The PDK used here is ASAP7 with modified .lib files: the timing, capacitance and power values were changed, while the .lef, .gds and wire RC files are unchanged. All results below are for the modified .lib, and differ from what the original PDK gives.

### src/rtl/load_store_unit.sv
// -----------------------------------------------------------------------------
// load_store_unit
//
// Bridges the core's memory-stage request to a word-addressed data memory that
// has a combinational 32-bit read, a synchronous write and no byte enables.
// Loads do lane extraction with sign/zero extension. SW is a single write.
// SB/SH are done as a read-modify-write: the word is read, the target lane is
// replaced, then the merged word is written back. Misaligned accesses and
// illegal funct3 codes are answered with an error response in the same edge
// that accepts the request, and no memory write is issued for them.
//
// Ports:
//   clk         clock, all state updates on posedge
//   rst         asynchronous active-low reset
//   req_valid   core presents a request
//   req_ready   unit is idle and accepts a request this cycle
//   req_we      1 = store, 0 = load
//   req_funct3  RISC-V funct3 (000 B, 001 H, 010 W, 100 BU, 101 HU)
//   req_addr    byte address
//   req_wdata   store data (low bits used for B/H)
//   rsp_valid   one-cycle response pulse
//   rsp_rdata   extended load data, 0 for stores and errors
//   rsp_err     misaligned or illegal access, valid with rsp_valid
//   mem_we      data memory write enable
//   mem_addr    word-aligned memory address
//   mem_wd      data memory write data
//   mem_rd      data memory combinational read data
// -----------------------------------------------------------------------------
module load_store_unit #(
    parameter int ADDR_W = 32,
    parameter int DATA_W = 32   // only 32 is supported
) (
    input  logic              clk,
    input  logic              rst,
    input  logic              req_valid,
    output logic              req_ready,
    input  logic              req_we,
    input  logic [2:0]        req_funct3,
    input  logic [ADDR_W-1:0] req_addr,
    input  logic [DATA_W-1:0] req_wdata,
    output logic              rsp_valid,
    output logic [DATA_W-1:0] rsp_rdata,
    output logic              rsp_err,
    output logic              mem_we,
    output logic [ADDR_W-1:0] mem_addr,
    output logic [DATA_W-1:0] mem_wd,
    input  logic [DATA_W-1:0] mem_rd
);

    localparam logic [2:0] F3_B  = 3'b000;
    localparam logic [2:0] F3_H  = 3'b001;
    localparam logic [2:0] F3_W  = 3'b010;
    localparam logic [2:0] F3_BU = 3'b100;
    localparam logic [2:0] F3_HU = 3'b101;

    typedef enum logic [1:0] {
        IDLE  = 2'd0,
        LOAD  = 2'd1,
        READ  = 2'd2,
        WRITE = 2'd3
    } state_t;

    state_t      state;
    logic [2:0]  lat_funct3;
    logic [1:0]  lat_off;
    logic [15:0] lat_wdata;   // only the B/H lanes are needed for the merge

    // Misaligned or illegal request, decided from the raw request fields.
    function automatic logic req_error(input logic       we,
                                       input logic [2:0] f3,
                                       input logic [1:0] off);
        logic bad;
        // NOTE: every path of a combinational function/block assigns a
        // default first, so no latch-like "hold" behaviour is implied.
        bad = 1'b0;
        case (f3)
            F3_B:    bad = 1'b0;
            F3_H:    bad = off[0];
            F3_W:    bad = (off != 2'b00);
            F3_BU:   bad = we;
            F3_HU:   bad = we | off[0];
            default: bad = 1'b1;   // 011, 110, 111
        endcase
        return bad;
    endfunction

    // Pick the addressed lane out of a memory word and extend it.
    function automatic logic [31:0] load_extract(input logic [31:0] word,
                                                 input logic [2:0]  f3,
                                                 input logic [1:0]  off);
        logic [7:0]  b;
        logic [15:0] h;
        logic [31:0] r;
        b = 8'h00;
        h = 16'h0000;
        r = 32'h0;
        case (off)
            2'd0:    b = word[7:0];
            2'd1:    b = word[15:8];
            2'd2:    b = word[23:16];
            default: b = word[31:24];
        endcase
        h = off[1] ? word[31:16] : word[15:0];
        case (f3)
            F3_B:    r = {{24{b[7]}}, b};
            F3_H:    r = {{16{h[15]}}, h};
            F3_BU:   r = {24'h0, b};
            F3_HU:   r = {16'h0, h};
            default: r = word;   // W; errors never reach LOAD
        endcase
        return r;
    endfunction

    // Replace the target lane of the old word with the store data.
    function automatic logic [31:0] store_merge(input logic [31:0] word,
                                                input logic [15:0] wd,
                                                input logic [2:0]  f3,
                                                input logic [1:0]  off);
        logic [31:0] r;
        r = word;
        if (f3 == F3_H) begin
            if (off[1]) r[31:16] = wd;
            else        r[15:0]  = wd;
        end else begin
            case (off)
                2'd0:    r[7:0]   = wd[7:0];
                2'd1:    r[15:8]  = wd[7:0];
                2'd2:    r[23:16] = wd[7:0];
                default: r[31:24] = wd[7:0];
            endcase
        end
        return r;
    endfunction

    assign req_ready = (state == IDLE);

    // NOTE: sequential state uses non-blocking assignments only, so every
    // register samples the pre-edge values regardless of statement order.
    always_ff @(posedge clk or negedge rst) begin
        if (!rst) begin
            state      <= IDLE;
            lat_funct3 <= 3'b000;
            lat_off    <= 2'b00;
            lat_wdata  <= 16'h0;
            rsp_valid  <= 1'b0;
            rsp_err    <= 1'b0;
            rsp_rdata  <= '0;
            mem_we     <= 1'b0;
            mem_addr   <= '0;
            mem_wd     <= '0;
        end else begin
            // Response outputs are single-cycle pulses unless set below.
            rsp_valid <= 1'b0;
            rsp_err   <= 1'b0;
            rsp_rdata <= '0;
            case (state)
                IDLE: begin
                    if (req_valid) begin
                        if (req_error(req_we, req_funct3, req_addr[1:0])) begin
                            // Answered immediately; the unit stays idle.
                            rsp_valid <= 1'b1;
                            rsp_err   <= 1'b1;
                        end else begin
                            lat_funct3 <= req_funct3;
                            lat_off    <= req_addr[1:0];
                            lat_wdata  <= req_wdata[15:0];
                            mem_addr   <= {req_addr[ADDR_W-1:2], 2'b00};
                            if (!req_we) begin
                                state <= LOAD;
                            end else if (req_funct3 == F3_W) begin
                                // Full word: no need to read the old contents.
                                mem_wd <= req_wdata;
                                mem_we <= 1'b1;
                                state  <= WRITE;
                            end else begin
                                state <= READ;
                            end
                        end
                    end
                end
                LOAD: begin
                    rsp_rdata <= load_extract(mem_rd, lat_funct3, lat_off);
                    rsp_valid <= 1'b1;
                    mem_addr  <= '0;
                    state     <= IDLE;
                end
                READ: begin
                    // mem_wd doubles as the merge register for sub-word stores.
                    mem_wd <= store_merge(mem_rd, lat_wdata, lat_funct3, lat_off);
                    mem_we <= 1'b1;
                    state  <= WRITE;
                end
                default: begin   // WRITE: memory commits on this edge
                    mem_we    <= 1'b0;
                    mem_wd    <= '0;
                    mem_addr  <= '0;
                    rsp_valid <= 1'b1;
                    state     <= IDLE;
                end
            endcase
        end
    end

endmodule

### config.mk
export PLATFORM = asap7
export DESIGN_NAME = load_store_unit
export DESIGN_NICKNAME = d
export VERILOG_FILES = /design/src/rtl/load_store_unit.sv
export SDC_FILE = /design/constraint.sdc
export NUM_CORES = 1
export LEC_CHECK = 0
export ABC_CLOCK_PERIOD_IN_PS = 185
export BC_NLDM_LIB_FILES = /design/modified/asap7sc7p5t_AO_RVT_FF_nldm_211120.lib /design/modified/asap7sc7p5t_INVBUF_RVT_FF_nldm_220122.lib /design/modified/asap7sc7p5t_OA_RVT_FF_nldm_211120.lib /design/modified/asap7sc7p5t_SIMPLE_RVT_FF_nldm_211120.lib /design/modified/asap7sc7p5t_SEQ_RVT_FF_nldm_220123.lib
export BUFFER_PORTS_ARGS = -buffer_cell BUFx2_ASAP7_75t_R
export CORE_ASPECT_RATIO = 1.5
export CORE_MARGIN = 1.5
export CORE_UTILIZATION = 35
export CORNER = BC
export CTS_CLUSTER_DIAMETER = 5
export DETAILED_ROUTE_END_ITERATION = 8
export GPL_TIMING_DRIVEN = 0
export PLACE_DENSITY_LB_ADDON = 0.2
export SLEW_MARGIN = 40
export SYNTH_ARGS = -nofsm -noshare
export SYNTH_HDL_FRONTEND = slang
export SYNTH_SLANG_ARGS = --single-unit
export TNS_END_PERCENT = 10
### constraint.sdc
# times in ps, capacitances in fF
create_clock -name clk -period 185 [get_ports clk]
set_input_delay 9.25 -clock clk [delete_from_list [all_inputs] [get_ports clk]]
set_output_delay 9.25 -clock clk [all_outputs]
set_load 2 [all_outputs]
### asap7_excerpts/config.mk
# Some lines of asap7/config.mk
# A value set with ?= is a default, which the design's own settings replace.
export DONT_USE_CELLS          = *x1p*_ASAP7* *xp*_ASAP7*
export DONT_USE_CELLS          += SDF* ICG*
export MIN_ROUTING_LAYER       ?= M2
export MIN_CLK_ROUTING_LAYER   ?= M4
export MAX_ROUTING_LAYER       ?= M7
### asap7_excerpts/tech.lef
# Some lines of asap7/lef/asap7_tech_1x_201209.lef
LAYER M1
  TYPE ROUTING ;
  DIRECTION VERTICAL ;
  PITCH 0.036 ;
  WIDTH 0.018 ;
END M1
LAYER M2
  TYPE ROUTING ;
  DIRECTION HORIZONTAL ;
  WIDTH 0.018 ;
  PITCH 0.045 0.036 ;
END M2
LAYER M3
  TYPE ROUTING ;
  DIRECTION VERTICAL ;
  PITCH 0.036 ;
  WIDTH 0.018 ;
END M3
LAYER M4
  TYPE ROUTING ;
  DIRECTION HORIZONTAL ;
  PITCH 0.048 ;
  WIDTH 0.024 ;
END M4
LAYER M5
  TYPE ROUTING ;
  DIRECTION VERTICAL ;
  PITCH 0.048 ;
  WIDTH 0.024 ;
END M5
LAYER M6
  TYPE ROUTING ;
  DIRECTION HORIZONTAL ;
  PITCH 0.064 ;
  WIDTH 0.032 ;
END M6
LAYER M7
  TYPE ROUTING ;
  DIRECTION VERTICAL ;
  PITCH 0.064 ;
  WIDTH 0.032 ;
  TYPE ROUTING ;
  DIRECTION VERTICAL ;
END M7
# Some lines of asap7/lef/asap7sc7p5t_28_R_1x_220121a.lef
SITE asap7sc7p5t
  CLASS CORE ;
  SIZE 0.054 BY 0.270 ;
END asap7sc7p5t
### asap7_excerpts/setRC.tcl
# Some lines of asap7/setRC.tcl
# Resistance in kohm and capacitance in fF, per um of wire. Final timing uses extracted values instead.
set_layer_rc -layer M2 -resistance 4.62311E-02 -capacitance 1.84542E-01
set_layer_rc -layer M3 -resistance 3.63251E-02 -capacitance 1.53955E-01
set_layer_rc -layer M4 -resistance 2.03083E-02 -capacitance 1.89434E-01
set_layer_rc -layer M5 -resistance 1.93005E-02 -capacitance 1.71593E-01
set_layer_rc -layer M6 -resistance 1.18619E-02 -capacitance 1.76146E-01
set_layer_rc -layer M7 -resistance 1.25311E-02 -capacitance 1.47030E-01
set_wire_rc -signal -resistance 3.23151E-02 -capacitance 1.73323E-01
set_wire_rc -clock -resistance 5.13971E-02 -capacitance 1.44549E-01
### asap7_excerpts/modified/cells.lib
/* Modified .lib (not the original ASAP7 values) */
/* Excerpt of the modified library that the flow read. It holds, for a selection of cell families,
   the type with the most instances after synthesis of run 1. Some cells of the worst setup path
   after layout of run 1 are included. Some of that path's arcs have their delay table, with only
   the index points near the path's slews and loads. Where several tables fit an arc's edges, the
   slowest sets its delay; tables that set no delay on this path are left out. Further tables are
   examples, with their first few index points only. Units and nominal conditions, the same in each
   file, are given once. Other cells, attributes and tables are omitted. */
/* /design/modified/asap7sc7p5t_AO_RVT_FF_nldm_211120.lib (modified) */
library (asap7sc7p5t_AO_RVT_FF_nldm_211120) {
  delay_model : table_lookup;
  capacitive_load_unit (1,ff);
  leakage_power_unit : "1pW";
  time_unit : "1ps";
  voltage_unit : "1V";
  nom_voltage : 0.77;
  lu_table_template (delay_template_7x7_x1) {
    variable_1 : input_net_transition;
    variable_2 : total_output_net_capacitance;
  }
  power_lut_template (power_template_7x7_x1) {
    variable_1 : input_transition_time;
    variable_2 : total_output_net_capacitance;
  }
  cell (AO21x1_ASAP7_75t_R) {
    area : 0.08748;
    leakage_power () {
      value : 113.181;
    }
    pin (Y) {
      direction : output;
      function : "(A1 * A2) + (B)";
      internal_power () {
        related_pin : "B";
        when : "(!A1 * !A2)";
        rise_power (power_template_7x7_x1) {
          index_1 ("5, 10");
          index_2 ("0.72, 1.44");
          values ( \
            "0.165669, 0.173463", \
            "0.157714, 0.164127" \
          );
        }
      }
    }
    pin (A1) {
      direction : input;
      capacitance : 0.539407;
      rise_capacitance : 0.539407;
      fall_capacitance : 0.532089;
    }
    pin (A2) {
      direction : input;
      capacitance : 0.551731;
      rise_capacitance : 0.551731;
      fall_capacitance : 0.551581;
    }
    pin (B) {
      direction : input;
      capacitance : 0.551983;
      rise_capacitance : 0.545332;
      fall_capacitance : 0.551983;
    }
  }
  cell (AOI21x1_ASAP7_75t_R) {
    area : 0.11664;
    pin (Y) {
      direction : output;
      function : "(!A1 * !B) + (!A2 * !B)";
      timing () {
        related_pin : "B";
        timing_sense : negative_unate;
        timing_type : combinational;
        when : "(A1 * !A2)";
        cell_rise (delay_template_7x7_x1) {
          index_1 ("5, 10, 20");
          index_2 ("0.36, 0.72, 1.44");
          values ( \
            "3.55441, 4.0901, 5.11396", \
            "4.34702, 4.88408, 5.9198", \
            "5.46313, 6.17992, 7.48154" \
          );
        }
      }
    }
    pin (A1) {
      direction : input;
      capacitance : 1.07862;
      rise_capacitance : 1.06425;
      fall_capacitance : 1.07862;
    }
    pin (A2) {
      direction : input;
      capacitance : 0.9481;
      rise_capacitance : 0.947291;
      fall_capacitance : 0.9481;
    }
    pin (B) {
      direction : input;
      capacitance : 1.08021;
      rise_capacitance : 1.08021;
      fall_capacitance : 1.07804;
    }
  }
}
/* /design/modified/asap7sc7p5t_INVBUF_RVT_FF_nldm_220122.lib (modified) */
library (asap7sc7p5t_INVBUF_RVT_FF_nldm_211120) {
  lu_table_template (delay_template_7x7_x1) {
    variable_1 : input_net_transition;
    variable_2 : total_output_net_capacitance;
  }
  cell (BUFx2_ASAP7_75t_R) {
    area : 0.0729;
    leakage_power () {
      value : 93.0671;
    }
    pin (Y) {
      direction : output;
      function : "A";
    }
    pin (A) {
      direction : input;
      capacitance : 0.640517;
      rise_capacitance : 0.640517;
      fall_capacitance : 0.640144;
    }
  }
  cell (BUFx6f_ASAP7_75t_R) {
    area : 0.1458;
    pin (Y) {
      direction : output;
      function : "A";
      timing () {
        related_pin : "A";
        timing_sense : positive_unate;
        timing_type : combinational;
        cell_rise (delay_template_7x7_x1) {
          index_1 ("5, 10, 20");
          index_2 ("2.88, 5.76, 11.52, 23.04");
          values ( \
            "10.397, 11.9768, 14.7087, 19.7262", \
            "11.8623, 13.4341, 16.1423, 21.1578", \
            "14.2201, 15.8101, 18.53, 23.5759" \
          );
        }
      }
    }
    pin (A) {
      direction : input;
      capacitance : 1.47981;
      rise_capacitance : 1.47981;
      fall_capacitance : 1.47588;
    }
  }
  cell (INVx1_ASAP7_75t_R) {
    area : 0.04374;
    leakage_power () {
      value : 51.5336;
    }
    pin (Y) {
      direction : output;
      function : "!A";
      timing () {
        related_pin : "A";
        timing_sense : negative_unate;
        timing_type : combinational;
        cell_rise (delay_template_7x7_x1) {
          index_1 ("5, 10, 20");
          index_2 ("0.72, 1.44, 2.88");
          values ( \
            "2.93439, 4.05016, 6.235", \
            "3.76945, 5.00027, 7.17527", \
            "4.95121, 6.58612, 9.16235" \
          );
        }
      }
    }
    pin (A) {
      direction : input;
      capacitance : 0.888831;
      rise_capacitance : 0.888781;
      fall_capacitance : 0.888831;
    }
  }
}
/* /design/modified/asap7sc7p5t_OA_RVT_FF_nldm_211120.lib (modified) */
library (asap7sc7p5t_OA_RVT_FF_nldm_211120) {
  lu_table_template (delay_template_7x7_x1) {
    variable_1 : input_net_transition;
    variable_2 : total_output_net_capacitance;
  }
  power_lut_template (power_template_7x7_x1) {
    variable_1 : input_transition_time;
    variable_2 : total_output_net_capacitance;
  }
  cell (OA211x2_ASAP7_75t_R) {
    area : 0.11664;
    pin (Y) {
      direction : output;
      function : "(A1 * B * C) + (A2 * B * C)";
      timing () {
        related_pin : "B";
        timing_sense : positive_unate;
        timing_type : combinational;
        when : "(A1 * A2 * C)";
        cell_fall (delay_template_7x7_x1) {
          index_1 ("5, 10");
          index_2 ("1.44, 2.88");
          values ( \
            "14.064, 15.6474", \
            "14.935, 16.5166" \
          );
        }
      }
    }
    pin (A1) {
      direction : input;
      capacitance : 0.487049;
      rise_capacitance : 0.482975;
      fall_capacitance : 0.487049;
    }
    pin (A2) {
      direction : input;
      capacitance : 0.513377;
      rise_capacitance : 0.51306;
      fall_capacitance : 0.513377;
    }
    pin (B) {
      direction : input;
      capacitance : 0.393315;
      rise_capacitance : 0.393315;
      fall_capacitance : 0.387262;
    }
    pin (C) {
      direction : input;
      capacitance : 0.402535;
      rise_capacitance : 0.402535;
      fall_capacitance : 0.395228;
    }
  }
  cell (OA21x2_ASAP7_75t_R) {
    area : 0.10206;
    leakage_power () {
      value : 224.947;
    }
    pin (Y) {
      direction : output;
      function : "(A1 * B) + (A2 * B)";
      internal_power () {
        related_pin : "B";
        when : "(!A1 * A2)";
        rise_power (power_template_7x7_x1) {
          index_1 ("5, 10, 20");
          index_2 ("1.44, 2.88, 5.76");
          values ( \
            "0.349338, 0.365505, 0.38352", \
            "0.339845, 0.354939, 0.373912", \
            "0.332193, 0.342994, 0.349648" \
          );
        }
      }
    }
    pin (A1) {
      direction : input;
      capacitance : 0.556521;
      rise_capacitance : 0.549108;
      fall_capacitance : 0.556521;
    }
    pin (A2) {
      direction : input;
      capacitance : 0.583641;
      rise_capacitance : 0.583641;
      fall_capacitance : 0.583579;
    }
    pin (B) {
      direction : input;
      capacitance : 0.572689;
      rise_capacitance : 0.572689;
      fall_capacitance : 0.566327;
    }
  }
}
/* /design/modified/asap7sc7p5t_SIMPLE_RVT_FF_nldm_211120.lib (modified) */
library (asap7sc7p5t_SIMPLE_RVT_FF_nldm_250407) {
  lu_table_template (delay_template_7x7) {
    variable_1 : input_net_transition;
    variable_2 : total_output_net_capacitance;
  }
  cell (AND2x2_ASAP7_75t_R) {
    area : 0.08748;
    cell_leakage_power : 89.5617;
    leakage_power () {
      value : 89.5617;
    }
    pin (Y) {
      direction : output;
      function : "(A * B)";
      timing () {
        related_pin : "A";
        timing_sense : positive_unate;
        timing_type : combinational;
        cell_rise (delay_template_7x7) {
          index_1 ("5, 10");
          index_2 ("1.44, 2.88");
          values ( \
            "9.96866, 11.6756", \
            "10.634, 12.3393" \
          );
        }
      }
    }
    pin (A) {
      direction : input;
      capacitance : 0.508974;
      rise_capacitance : 0.508974;
      fall_capacitance : 0.498812;
    }
    pin (B) {
      direction : input;
      capacitance : 0.51931;
      rise_capacitance : 0.518525;
      fall_capacitance : 0.51931;
    }
  }
  cell (NAND2x1_ASAP7_75t_R) {
    area : 0.08748;
    cell_leakage_power : 107.344;
    leakage_power () {
      value : 107.344;
    }
    pin (Y) {
      direction : output;
      function : "(!A) + (!B)";
      timing () {
        related_pin : "B";
        timing_sense : negative_unate;
        timing_type : combinational;
        cell_fall (delay_template_7x7) {
          index_1 ("10, 20, 40");
          index_2 ("0.72, 1.44");
          values ( \
            "3.48018, 4.50624", \
            "4.21482, 5.57686", \
            "5.04776, 6.87562" \
          );
        }
      }
    }
    pin (A) {
      direction : input;
      capacitance : 1.40267;
      rise_capacitance : 1.40267;
      fall_capacitance : 1.3589;
    }
    pin (B) {
      direction : input;
      capacitance : 1.40471;
      rise_capacitance : 1.40262;
      fall_capacitance : 1.40471;
    }
  }
  cell (NOR2x1_ASAP7_75t_R) {
    area : 0.08748;
    cell_leakage_power : 87.1585;
    leakage_power () {
      value : 87.1585;
    }
    pin (Y) {
      direction : output;
      function : "(!A * !B)";
      timing () {
        related_pin : "A";
        timing_sense : negative_unate;
        timing_type : combinational;
        cell_rise (delay_template_7x7) {
          index_1 ("5, 10");
          index_2 ("0.72, 1.44");
          values ( \
            "4.66781, 5.96741", \
            "5.50625, 6.84733" \
          );
        }
      }
    }
    pin (A) {
      direction : input;
      capacitance : 1.43806;
      rise_capacitance : 1.38963;
      fall_capacitance : 1.43806;
    }
    pin (B) {
      direction : input;
      capacitance : 1.45753;
      rise_capacitance : 1.45753;
      fall_capacitance : 1.45494;
    }
  }
  cell (OR3x1_ASAP7_75t_R) {
    area : 0.08748;
    cell_leakage_power : 153.622;
    leakage_power () {
      value : 153.622;
    }
    pin (Y) {
      direction : output;
      function : "(A) + (B) + (C)";
      timing () {
        related_pin : "A";
        timing_sense : positive_unate;
        timing_type : combinational;
        cell_rise (delay_template_7x7) {
          index_1 ("5, 10");
          index_2 ("0.72, 1.44, 2.88");
          values ( \
            "7.589, 9.17024, 12.134", \
            "8.65807, 10.2413, 13.2108" \
          );
        }
      }
    }
    pin (A) {
      direction : input;
      capacitance : 0.725601;
      rise_capacitance : 0.725601;
      fall_capacitance : 0.724238;
    }
    pin (B) {
      direction : input;
      capacitance : 0.680638;
      rise_capacitance : 0.667621;
      fall_capacitance : 0.680638;
    }
    pin (C) {
      direction : input;
      capacitance : 0.717357;
      rise_capacitance : 0.702811;
      fall_capacitance : 0.717357;
    }
  }
  cell (TIEHIx1_ASAP7_75t_R) {
    area : 0.04374;
    cell_leakage_power : 1.1416;
    leakage_power () {
      value : 1.1416;
    }
    pin (H) {
      direction : output;
      function : "1";
    }
  }
}
/* /design/modified/asap7sc7p5t_SEQ_RVT_FF_nldm_220123.lib (modified) */
library (asap7sc7p5t_SEQ_RVT_FF_nldm_220123) {
  lu_table_template (delay_template_7x7) {
    variable_1 : input_net_transition;
    variable_2 : total_output_net_capacitance;
  }
  power_lut_template (passive_power_template_7x1) {
    variable_1 : input_transition_time;
  }
  cell (DFFASRHQNx1_ASAP7_75t_R) {
    area : 0.37908;
    leakage_power () {
      value : 409.943;
    }
    pin (QN) {
      direction : output;
      function : "IQN";
      timing () {
        related_pin : "CLK";
        timing_sense : non_unate;
        timing_type : rising_edge;
        cell_rise (delay_template_7x7) {
          index_1 ("5, 10, 20");
          index_2 ("1.44, 2.88");
          values ( \
            "25.095, 28.7093", \
            "26.0406, 29.6567", \
            "27.7197, 31.3355" \
          );
        }
      }
    }
    pin (CLK) {
      direction : input;
      capacitance : 0.472963;
      rise_capacitance : 0.472963;
      fall_capacitance : 0.472781;
      internal_power () {
        when : "(!D * !RESETN * !SETN * !QN)";
        rise_power (passive_power_template_7x1) {
          index_1 ("5, 10, 20");
          values ( \
            "0.337845, 0.332957, 0.328222" \
          );
        }
      }
    }
    pin (D) {
      direction : input;
      capacitance : 0.586023;
      rise_capacitance : 0.586023;
      fall_capacitance : 0.58328;
    }
    pin (RESETN) {
      direction : input;
      capacitance : 0.754734;
      rise_capacitance : 0.754734;
      fall_capacitance : 0.752285;
    }
    pin (SETN) {
      direction : input;
      capacitance : 1.09459;
      rise_capacitance : 1.09238;
      fall_capacitance : 1.09459;
    }
    ff (IQN,IQNN) {
      clear : "!SETN";
      clocked_on : "CLK";
      next_state : "!D";
      preset : "!RESETN";
    }
  }
}
# results with the modified .lib
Cells and area after synthesis of run 1, for the excerpt's cell types:

Instances and area
* DFFASRHQNx1: count 120, area of all instances 45.490 µm²
* INVx1: count 115, area of all instances 5.030 µm²
* OA21x2: count 70, area of all instances 7.144 µm²
* AO21x1: count 62, area of all instances 5.424 µm²
* AND2x2: count 60, area of all instances 5.249 µm²
* NAND2x1: count 46, area of all instances 4.024 µm²
* NOR2x1: count 45, area of all instances 3.937 µm²
* BUFx2: count 32, area of all instances 2.333 µm²
* AOI21x1: count 25, area of all instances 2.916 µm²
* OA211x2: count 25, area of all instances 2.916 µm²
* OR3x1: count 17, area of all instances 1.487 µm²
* BUFx6f: count 2, area of all instances 0.292 µm²
* TIEHIx1: count 1, area of all instances 0.044 µm²
* types not in the excerpt (17): count 106, area of all instances 12.976 µm²
* all cells: count 726, area of all instances 99.261 µm²

Worst setup path after layout of run 1, arc by arc:

Loads are pin plus wire capacitance. Wire resistance can move a delay away from a plain table lookup.

* path kind: reg2reg
* launch clock arrival: 61.0 ps

Arcs
* DFFASRHQNx1: timing arc CLK to QN, edges rise to rise, wire delay to the input 0.0 ps, slew at the input 10.6 ps, load 1.64 fF, cell delay 26.6 ps, arrival at the output 87.6 ps
* BUFx6f: timing arc A to Y, edges rise to rise, wire delay to the input 0.1 ps, slew at the input 12.3 ps, load 6.38 fF, cell delay 14.1 ps, arrival at the output 101.8 ps
* AND2x2: timing arc A to Y, edges rise to rise, wire delay to the input 0.3 ps, slew at the input 9.4 ps, load 1.50 fF, cell delay 10.6 ps, arrival at the output 112.7 ps
* BUFx6f: timing arc A to Y, edges rise to rise, wire delay to the input 0.1 ps, slew at the input 6.1 ps, load 21.60 fF, cell delay 17.9 ps, arrival at the output 130.6 ps
* BUFx2: timing arc A to Y, edges rise to rise, wire delay to the input 3.1 ps, slew at the input 27.0 ps, load 12.15 fF, cell delay 30.2 ps, arrival at the output 163.9 ps
* NAND2x1: timing arc B to Y, edges rise to fall, wire delay to the input 2.2 ps, slew at the input 38.9 ps, load 0.78 fF, cell delay 5.1 ps, arrival at the output 171.2 ps
* BUFx2: timing arc A to Y, edges fall to fall, wire delay to the input 0.1 ps, slew at the input 6.9 ps, load 0.53 fF, cell delay 11.7 ps, arrival at the output 183.0 ps
* OA211x2: timing arc B to Y, edges fall to fall, wire delay to the input 0.0 ps, slew at the input 4.4 ps, load 1.19 fF, cell delay 13.7 ps, arrival at the output 196.7 ps
* BUFx2: timing arc A to Y, edges fall to fall, wire delay to the input 0.2 ps, slew at the input 5.8 ps, load 1.82 fF, cell delay 13.1 ps, arrival at the output 210.0 ps
* AOI21x1: timing arc B to Y, edges fall to rise, wire delay to the input 0.4 ps, slew at the input 7.7 ps, load 0.70 fF, cell delay 4.5 ps, arrival at the output 214.8 ps
* BUFx2: timing arc A to Y, edges rise to rise, wire delay to the input 0.1 ps, slew at the input 7.1 ps, load 0.72 fF, cell delay 11.5 ps, arrival at the output 226.4 ps

* data arrival time: 226.4 ps
* required time: 236.1 ps
* setup slack: 9.7 ps

# results with the modified .lib
==> impl_metrics.json, run 1 <==
{
  "vdd.ir_drop.worst_mv": 10.1,
  "synth_top_flop_cell": "DFFASRHQNx1",
  "diodes": 0,
  "ys_types": 30,
  "power_mw": 7.70,
  "p_leak_nw": 123,
  "clkLatencyLatePin_ps": 61,
  "fin_ws_ps": 9.73,
  "fin_nets": 1626,
  "crit_buf_inv": 6,
  "die-area_um2": 396,
  "setup-tns-final_ps": 0,
  "hold_viol": 0,
  "syn_inst": 726,
  "seq_power_share": 0.229,
  "first_iter_violations": 152,
  "wirelength_um": 3440,
  "seq_area_frac_synth": 0.458,
  "clkPwrFrac": 0.165,
  "arrival_ps": 226,
  "worstPathMaxFanout": 18,
  "yosysWarnings": 1,
  "ant_nets": 0,
  "clkTransAtPathRegs_ps": 11,
  "ioPinCount": 203,
  "crit_top_cell": "BUFx2",
  "via_per_inst": 5.90,
  "place_inst": 1198,
  "crit_slowest_cell": "BUFx2",
  "status": "complete, no violations",
  "gp_congestion": 0.591,
  "cts.sinks": 120,
  "synth.top_cell.area_share": 0.458,
  "final.period_utilization": 0.947,
  "power.switching_mw": 2.73,
  "die_x_um": 16.8,
  "syn_area_per_cell_um2": 0.137,
  "cts_max_level": 4,
  "yosysTopAreaCell": "DFFASRHQNx1",
  "grt_max_degree": 54,
  "slew_viol_final": 0,
  "slowest_delay_ps": 30,
  "portBuffers": 200,
  "via_count": 9945,
  "dp_hpwl_um": 2410,
  "crit_family": "buffers and inverters",
  "power_density_nw_per_um2": 47300,
  "end_kind": "flop",
  "stdcell_count": 1686,
  "critPathLaunchType": "flop",
  "setup_viol_count_final": 0,
  "die_h_um": 23.6,
  "coreArea_um2": 278,
  "worstSetupPathType": "flop to flop",
  "pwr-share-comb": 0.606,
  "rows": 75,
  "cts_max_path_buffers": 2,
  "hold_slack_ps": 1.84,
  "synth_area_leaders": "DFFASRHQNx1 46%, OA21x2 7.2%, AO21x1 5.5%",
  "max_slew.worst_pin.slew_ps": 92.9,
  "cts_tree": "built",
  "async_flop_share": 1.00,
  "area_delta_synth_final_pct": 63.9,
  "start_util": 0.357,
  "pre_cts_ws_ps": 44.1,
  "grt_pass1_vias": 8663,
  "cts_buffers": 17,
  "p_int_mw": 4.97,
  "max_freq_mhz": 5710,
  "holdCritPathClass": "primary input to asynchronous set/reset pin",
  "rsz0062_at_grt": "no",
  "skew_ps": 4.08,
  "cp_data_required_time_ps": 236,
  "slew_headroom": 0.710,
  "drive_above_1_share": 0.600,
  "wl_per_cell_um": 2.04,
  "synth.most_common_cell": "DFFASRHQNx1",
  "cts_root_buf": "BUFx4",
  "ys_seq_elements": 120,
  "synthTopCellsByCount": "120 x DFFASRHQNx1, 115 x INVx1, 70 x OA21x2",
  "firstDrtPassIters": 4,
  "swShare": 0.354,
  "grt_pass1_wl_um": 4800,
  "finalWorstPathRequiredPeriod_ps": 175,
  "grt-ovfl-total": 0,
  "grt_use_total": 0.0977,
  "crit_path_cell_trace": "BUFx6f -> AND2x2 -> BUFx6f -> BUFx2 -> NAND2x1 -> BUFx2 -> OA211x2 -> BUFx2 -> AOI21x1 -> BUFx2",
  "maxCapViolations": 0,
  "synth_area_um2": 99.3,
  "drc": 0
}
[path summary, 6_finish.rpt]
kind	from	to	slack [ps]	depth (start not counted)
worst max-delay path	state[1]$_DFFE_PN0P_	mem_wd[29]$_DFFE_PN0P_	10	10
worst min-delay path	rst	mem_wd[22]$_DFFE_PN0P_	2	4
worst max register to register	state[1]$_DFFE_PN0P_	mem_wd[29]$_DFFE_PN0P_	10	10
worst min register to register	mem_we$_DFFE_PN0P_	mem_we$_DFFE_PN0P_	28	2
max in group asynchronous	rst	mem_addr[5]$_DFFE_PN0P_	111	5
min in group clk	req_addr[7]	mem_addr[7]$_DFFE_PN0P_	3	6
[flip-flops by register name, summed over array words and instances (netlist names)]
name,cells
mem_wd,32
rsp_rdata,32
mem_addr,30
lat_wdata,16
lat_funct3,3
lat_off,2
state,2
mem_we,1
rsp_err,1
rsp_valid,1
[cell usage in the layout, fill, tap and decap left out, drive strengths merged, types with 7 or more instances in the layout]
cell and instances:
BUF 734, INV 124, DFFASRHQN 120, TIEHI 120, OA21 70, AO21 62
AND2 60, NAND2 46, NOR2 45, AO22 32, OA211 25, AOI21 25
OR3 17, OR2 11, OA22 10, AND3 9, AO32 8, AOI22 7
[layer usage]
| metal | wire, um | track usage | share of wire |
|---|---|---|---|
| M2 | 1100 | 0.186 | 0.32 |
| M3 | 1870 | 0.215 | 0.54 |
| M4 | 298 | 0.0353 | 0.087 |
| M5 | 164 | 0.0396 | 0.048 |
| M6 | 0 | 0 | 0 |
| M7 | 0 | 0 | 0 |
[worst min-delay path, stage by stage]
cell   delay, ps
BUFx2          9
BUFx2         11
BUFx4         15
BUFx2         34
[what timing repair did]
item                                    4_1_cts  5_1_grt
hold buffers                                248      209
resized for setup                             0        0
endpoints found under the setup margin        1        0
endpoints found under the hold margin       240       97
setup buffers                                 0        0
[kinds of logic (layout without fill, tap and decap cells)]
family,after synthesis,in the layout,share of synthesized area
AO/OA/AOI/OAI,244,244,0.269
buffers and inverters,168,858,0.100
flip-flops,120,120,0.458
other,2,122,0.000881
AND/OR/NAND/NOR,192,192,0.172
[through the flow]
step / utilization / cell area [um2]
after detailed placement: 0.447 / 124
after global routing: 0.586 / 163
final: 0.586 / 163
after floorplan: - / 105
after CTS: 0.531 / 147
after global placement: 0.445 / 123
[cell type report]
class | count | area, um2
fillers | 1564 | 115
repair buffers | 659 | 48.6
flip-flops and latches | 120 | 45.5
multi-input cells | 436 | 43.8
tie cells | 122 | 5.34
inverters | 115 | 5.03
plain buffers | 52 | 4.83
clock buffers | 23 | 4.69
well taps | 150 | 4.37
clock inverters | 9 | 0.642
[power by group through the flow]
stage	Clock (mW)	Sequential [mW]	Combinational, mW
global placement	0	1.78	3.78
floorplan	0	1.73	2.99
CTS	1.28	1.76	4.29
finish	1.27	1.76	4.67
detailed placement	0	1.78	3.80
global route	1.31	1.78	4.84
No activity file was read; power rests on OpenSTA's default activity.
==> inputs of run 2 (changes only) <==
--- a/config.mk
+++ b/config.mk
@@ -16,6 +16,7 @@
 export DETAILED_ROUTE_END_ITERATION = 8
 export GPL_TIMING_DRIVEN = 0
 export PLACE_DENSITY_LB_ADDON = 0.2
+export RECOVER_POWER = 50
 export SLEW_MARGIN = 40
 export SYNTH_ARGS = -nofsm -noshare
 export SYNTH_HDL_FRONTEND = slang
# results with the modified .lib
==> impl_metrics.json, run 2 (synthesis gave the netlist of run 1 again) <==
{
  "cp-startpoint": "state[1]$_DFFE_PN0P_",
  "wirelength_um": 3440,
  "wl_per_cell_um": 2.04,
  "crit_top_cell": "BUFx2",
  "cts_resized": 0,
  "first_iter_violations": 162,
  "cts_tree": "built",
  "stdcell_count": 1686,
  "swShare": 0.354,
  "skew_ps": 3.53,
  "cts_max_path_buffers": 2,
  "max_slew.worst_pin.slew_ps": 176,
  "maxCapViolations": 0,
  "cts_root_buf": "BUFx4",
  "clkTransAtPathRegs_ps": 11,
  "power_density_nw_per_um2": 47400,
  "via_count": 9899,
  "arrival_ps": 226,
  "fin_nets": 1626,
  "end_kind": "flop",
  "dp_hpwl_um": 2410,
  "finalWorstPathRequiredPeriod_ps": 175,
  "r2r-start": "state[1]$_DFFE_PN0P_",
  "portBuffers": 200,
  "cts_buffers": 17,
  "cts_max_level": 4,
  "hold_viol": 1,
  "crit_path_cell_trace": "BUFx6f -> AND2x2 -> BUFx6f -> BUFx2 -> NAND2x1 -> BUFx2 -> OA211x2 -> BUFx2 -> AOI21x1 -> BUFx2",
  "p_int_mw": 4.97,
  "drive_above_1_share": 0.600,
  "cp_data_required_time_ps": 236,
  "rows": 75,
  "grt-ovfl-total": 0,
  "setup_viol_count_final": 0,
  "gp_congestion": 0.591,
  "slowest_delay_ps": 30,
  "slew_headroom": 0.450,
  "power_mw": 7.69,
  "final.period_utilization": 0.946,
  "holdCritPathClass": "primary input to asynchronous set/reset pin",
  "cts.sinks": 120,
  "power.switching_mw": 2.72,
  "r2r-end": "mem_wd[29]$_DFFE_PN0P_",
  "grt_use_total": 0.0977,
  "die_h_um": 23.6,
  "pwr-share-comb": 0.606,
  "final_common_cell": "BUFx2",
  "worstPathMaxFanout": 18,
  "final_cell_mix": "690 x BUFx2, 120 x DFFASRHQNx1, 120 x TIEHIx1",
  "grt_pass1_vias": 8663,
  "status": "complete, but fails checks",
  "diodes": 0,
  "r2r_slack_ps": 10,
  "critPathLaunchType": "flop",
  "setup-tns-final_ps": 0,
  "worstSetupPathType": "flop to flop",
  "max_freq_mhz": 5720,
  "top_regs": "mem_wd x32, rsp_rdata x32, mem_addr x30",
  "rsz0062_at_grt": "no",
  "ant_nets": 0,
  "start_util": 0.357,
  "seq_power_share": 0.229,
  "die-area_um2": 396,
  "clkLatencyLatePin_ps": 60,
  "grt_max_degree": 54,
  "clkPwrFrac": 0.165,
  "ioPinCount": 203,
  "drc": 0,
  "area_delta_synth_final_pct": 63.4,
  "die_x_um": 16.8,
  "place_inst": 1198,
  "via_per_inst": 5.87,
  "reg2reg_depth": 10,
  "slew_viol_final": 0,
  "hold_slack_ps": -0.0710,
  "p_leak_nw": 123,
  "firstDrtPassIters": 6,
  "grt_pass1_wl_um": 4800,
  "crit_slowest_cell": "BUFx2",
  "violations": "negative hold slack",
  "coreArea_um2": 278,
  "vdd.ir_drop.worst_mv": 10.1,
  "post-cts-setup-buffers": 0,
  "worstSetupEndpoint": "mem_wd[29]$_DFFE_PN0P_"
}
-- run 2: cell types whose count changed in the layout (fill, tap and decap cells not counted) --
cell / previous run / this run
BUFx16f: 5 / 3
BUFx2: 688 / 690
-- run 2: power groups by stage --
stage                     Combinational (mW)  Clock (mW)  Sequential (mW)
final                                   4.66        1.27             1.76
after global routing                    4.84        1.31             1.78
after CTS                               4.29        1.28             1.76
after detailed placement                3.80           0             1.78
after global placement                  3.78           0             1.78
after floorplan                         2.99           0             1.73
-- run 2: routing by layer --
metal  track usage  part of all wire  up-vias  routed length, um
M7               0                 0        -                  0
M6               0                 0        0                  0
M5          0.0396             0.048        0                164
M4          0.0353             0.087      134                300
M3           0.215              0.55      550               1870
M2           0.186              0.32     5354               1100
M1               -                 -     3861                  -
-- run 2: worst min-delay path by stage --
stage	startpoint	end
6_report	rst	mem_wd[22]$_DFFE_PN0P_
3_5_place_dp	req_addr[9]	mem_addr[9]$_DFFE_PN0P_
4_1_cts	req_wdata[21]	mem_wd[21]$_DFFE_PN0P_
2_1_floorplan	rst	lat_funct3[0]$_DFFE_PN0P_
3_3_place_gp	req_addr[9]	mem_addr[9]$_DFFE_PN0P_
5_1_grt	rst	mem_wd[23]$_DFFE_PN0P_
-- run 2: stage by stage --
step / area (um2) / util / worst slack, ps
final: 162 / 0.584 / 10.0
after global routing: 162 / 0.584 / 8.21
after CTS: 147 / 0.531 / 21.0
after global placement: 123 / 0.445 / 21.1
after floorplan: 105 / - / 56.6
after detailed placement: 124 / 0.447 / 44.1
-- run 2: layout make-up --
cell class                 instances  area (um2)
buffer                            52        4.83
clock buffer                      23        4.69
clock inverter                     9       0.642
fill                            1568         116
inverter                         115        5.03
multi-input combinational        436        43.8
sequential                       120        45.5
tap                              150        4.37
tie                              122        5.34
timing repair buffer             659        48.1
-- run 2: what timing repair did --
item,CTS,global route
setup endpoints to repair,1,0
endpoints found under the hold margin,240,97
hold buffers,248,209
-- run 2: worst max-delay path, delay by kind of cell, from the launching register on --
kind	cells	cell delay, ps
buffers and inverters	6	99
AND/OR/NAND/NOR	2	16
AO/OA/AOI/OAI	2	18
flip-flops	1	27
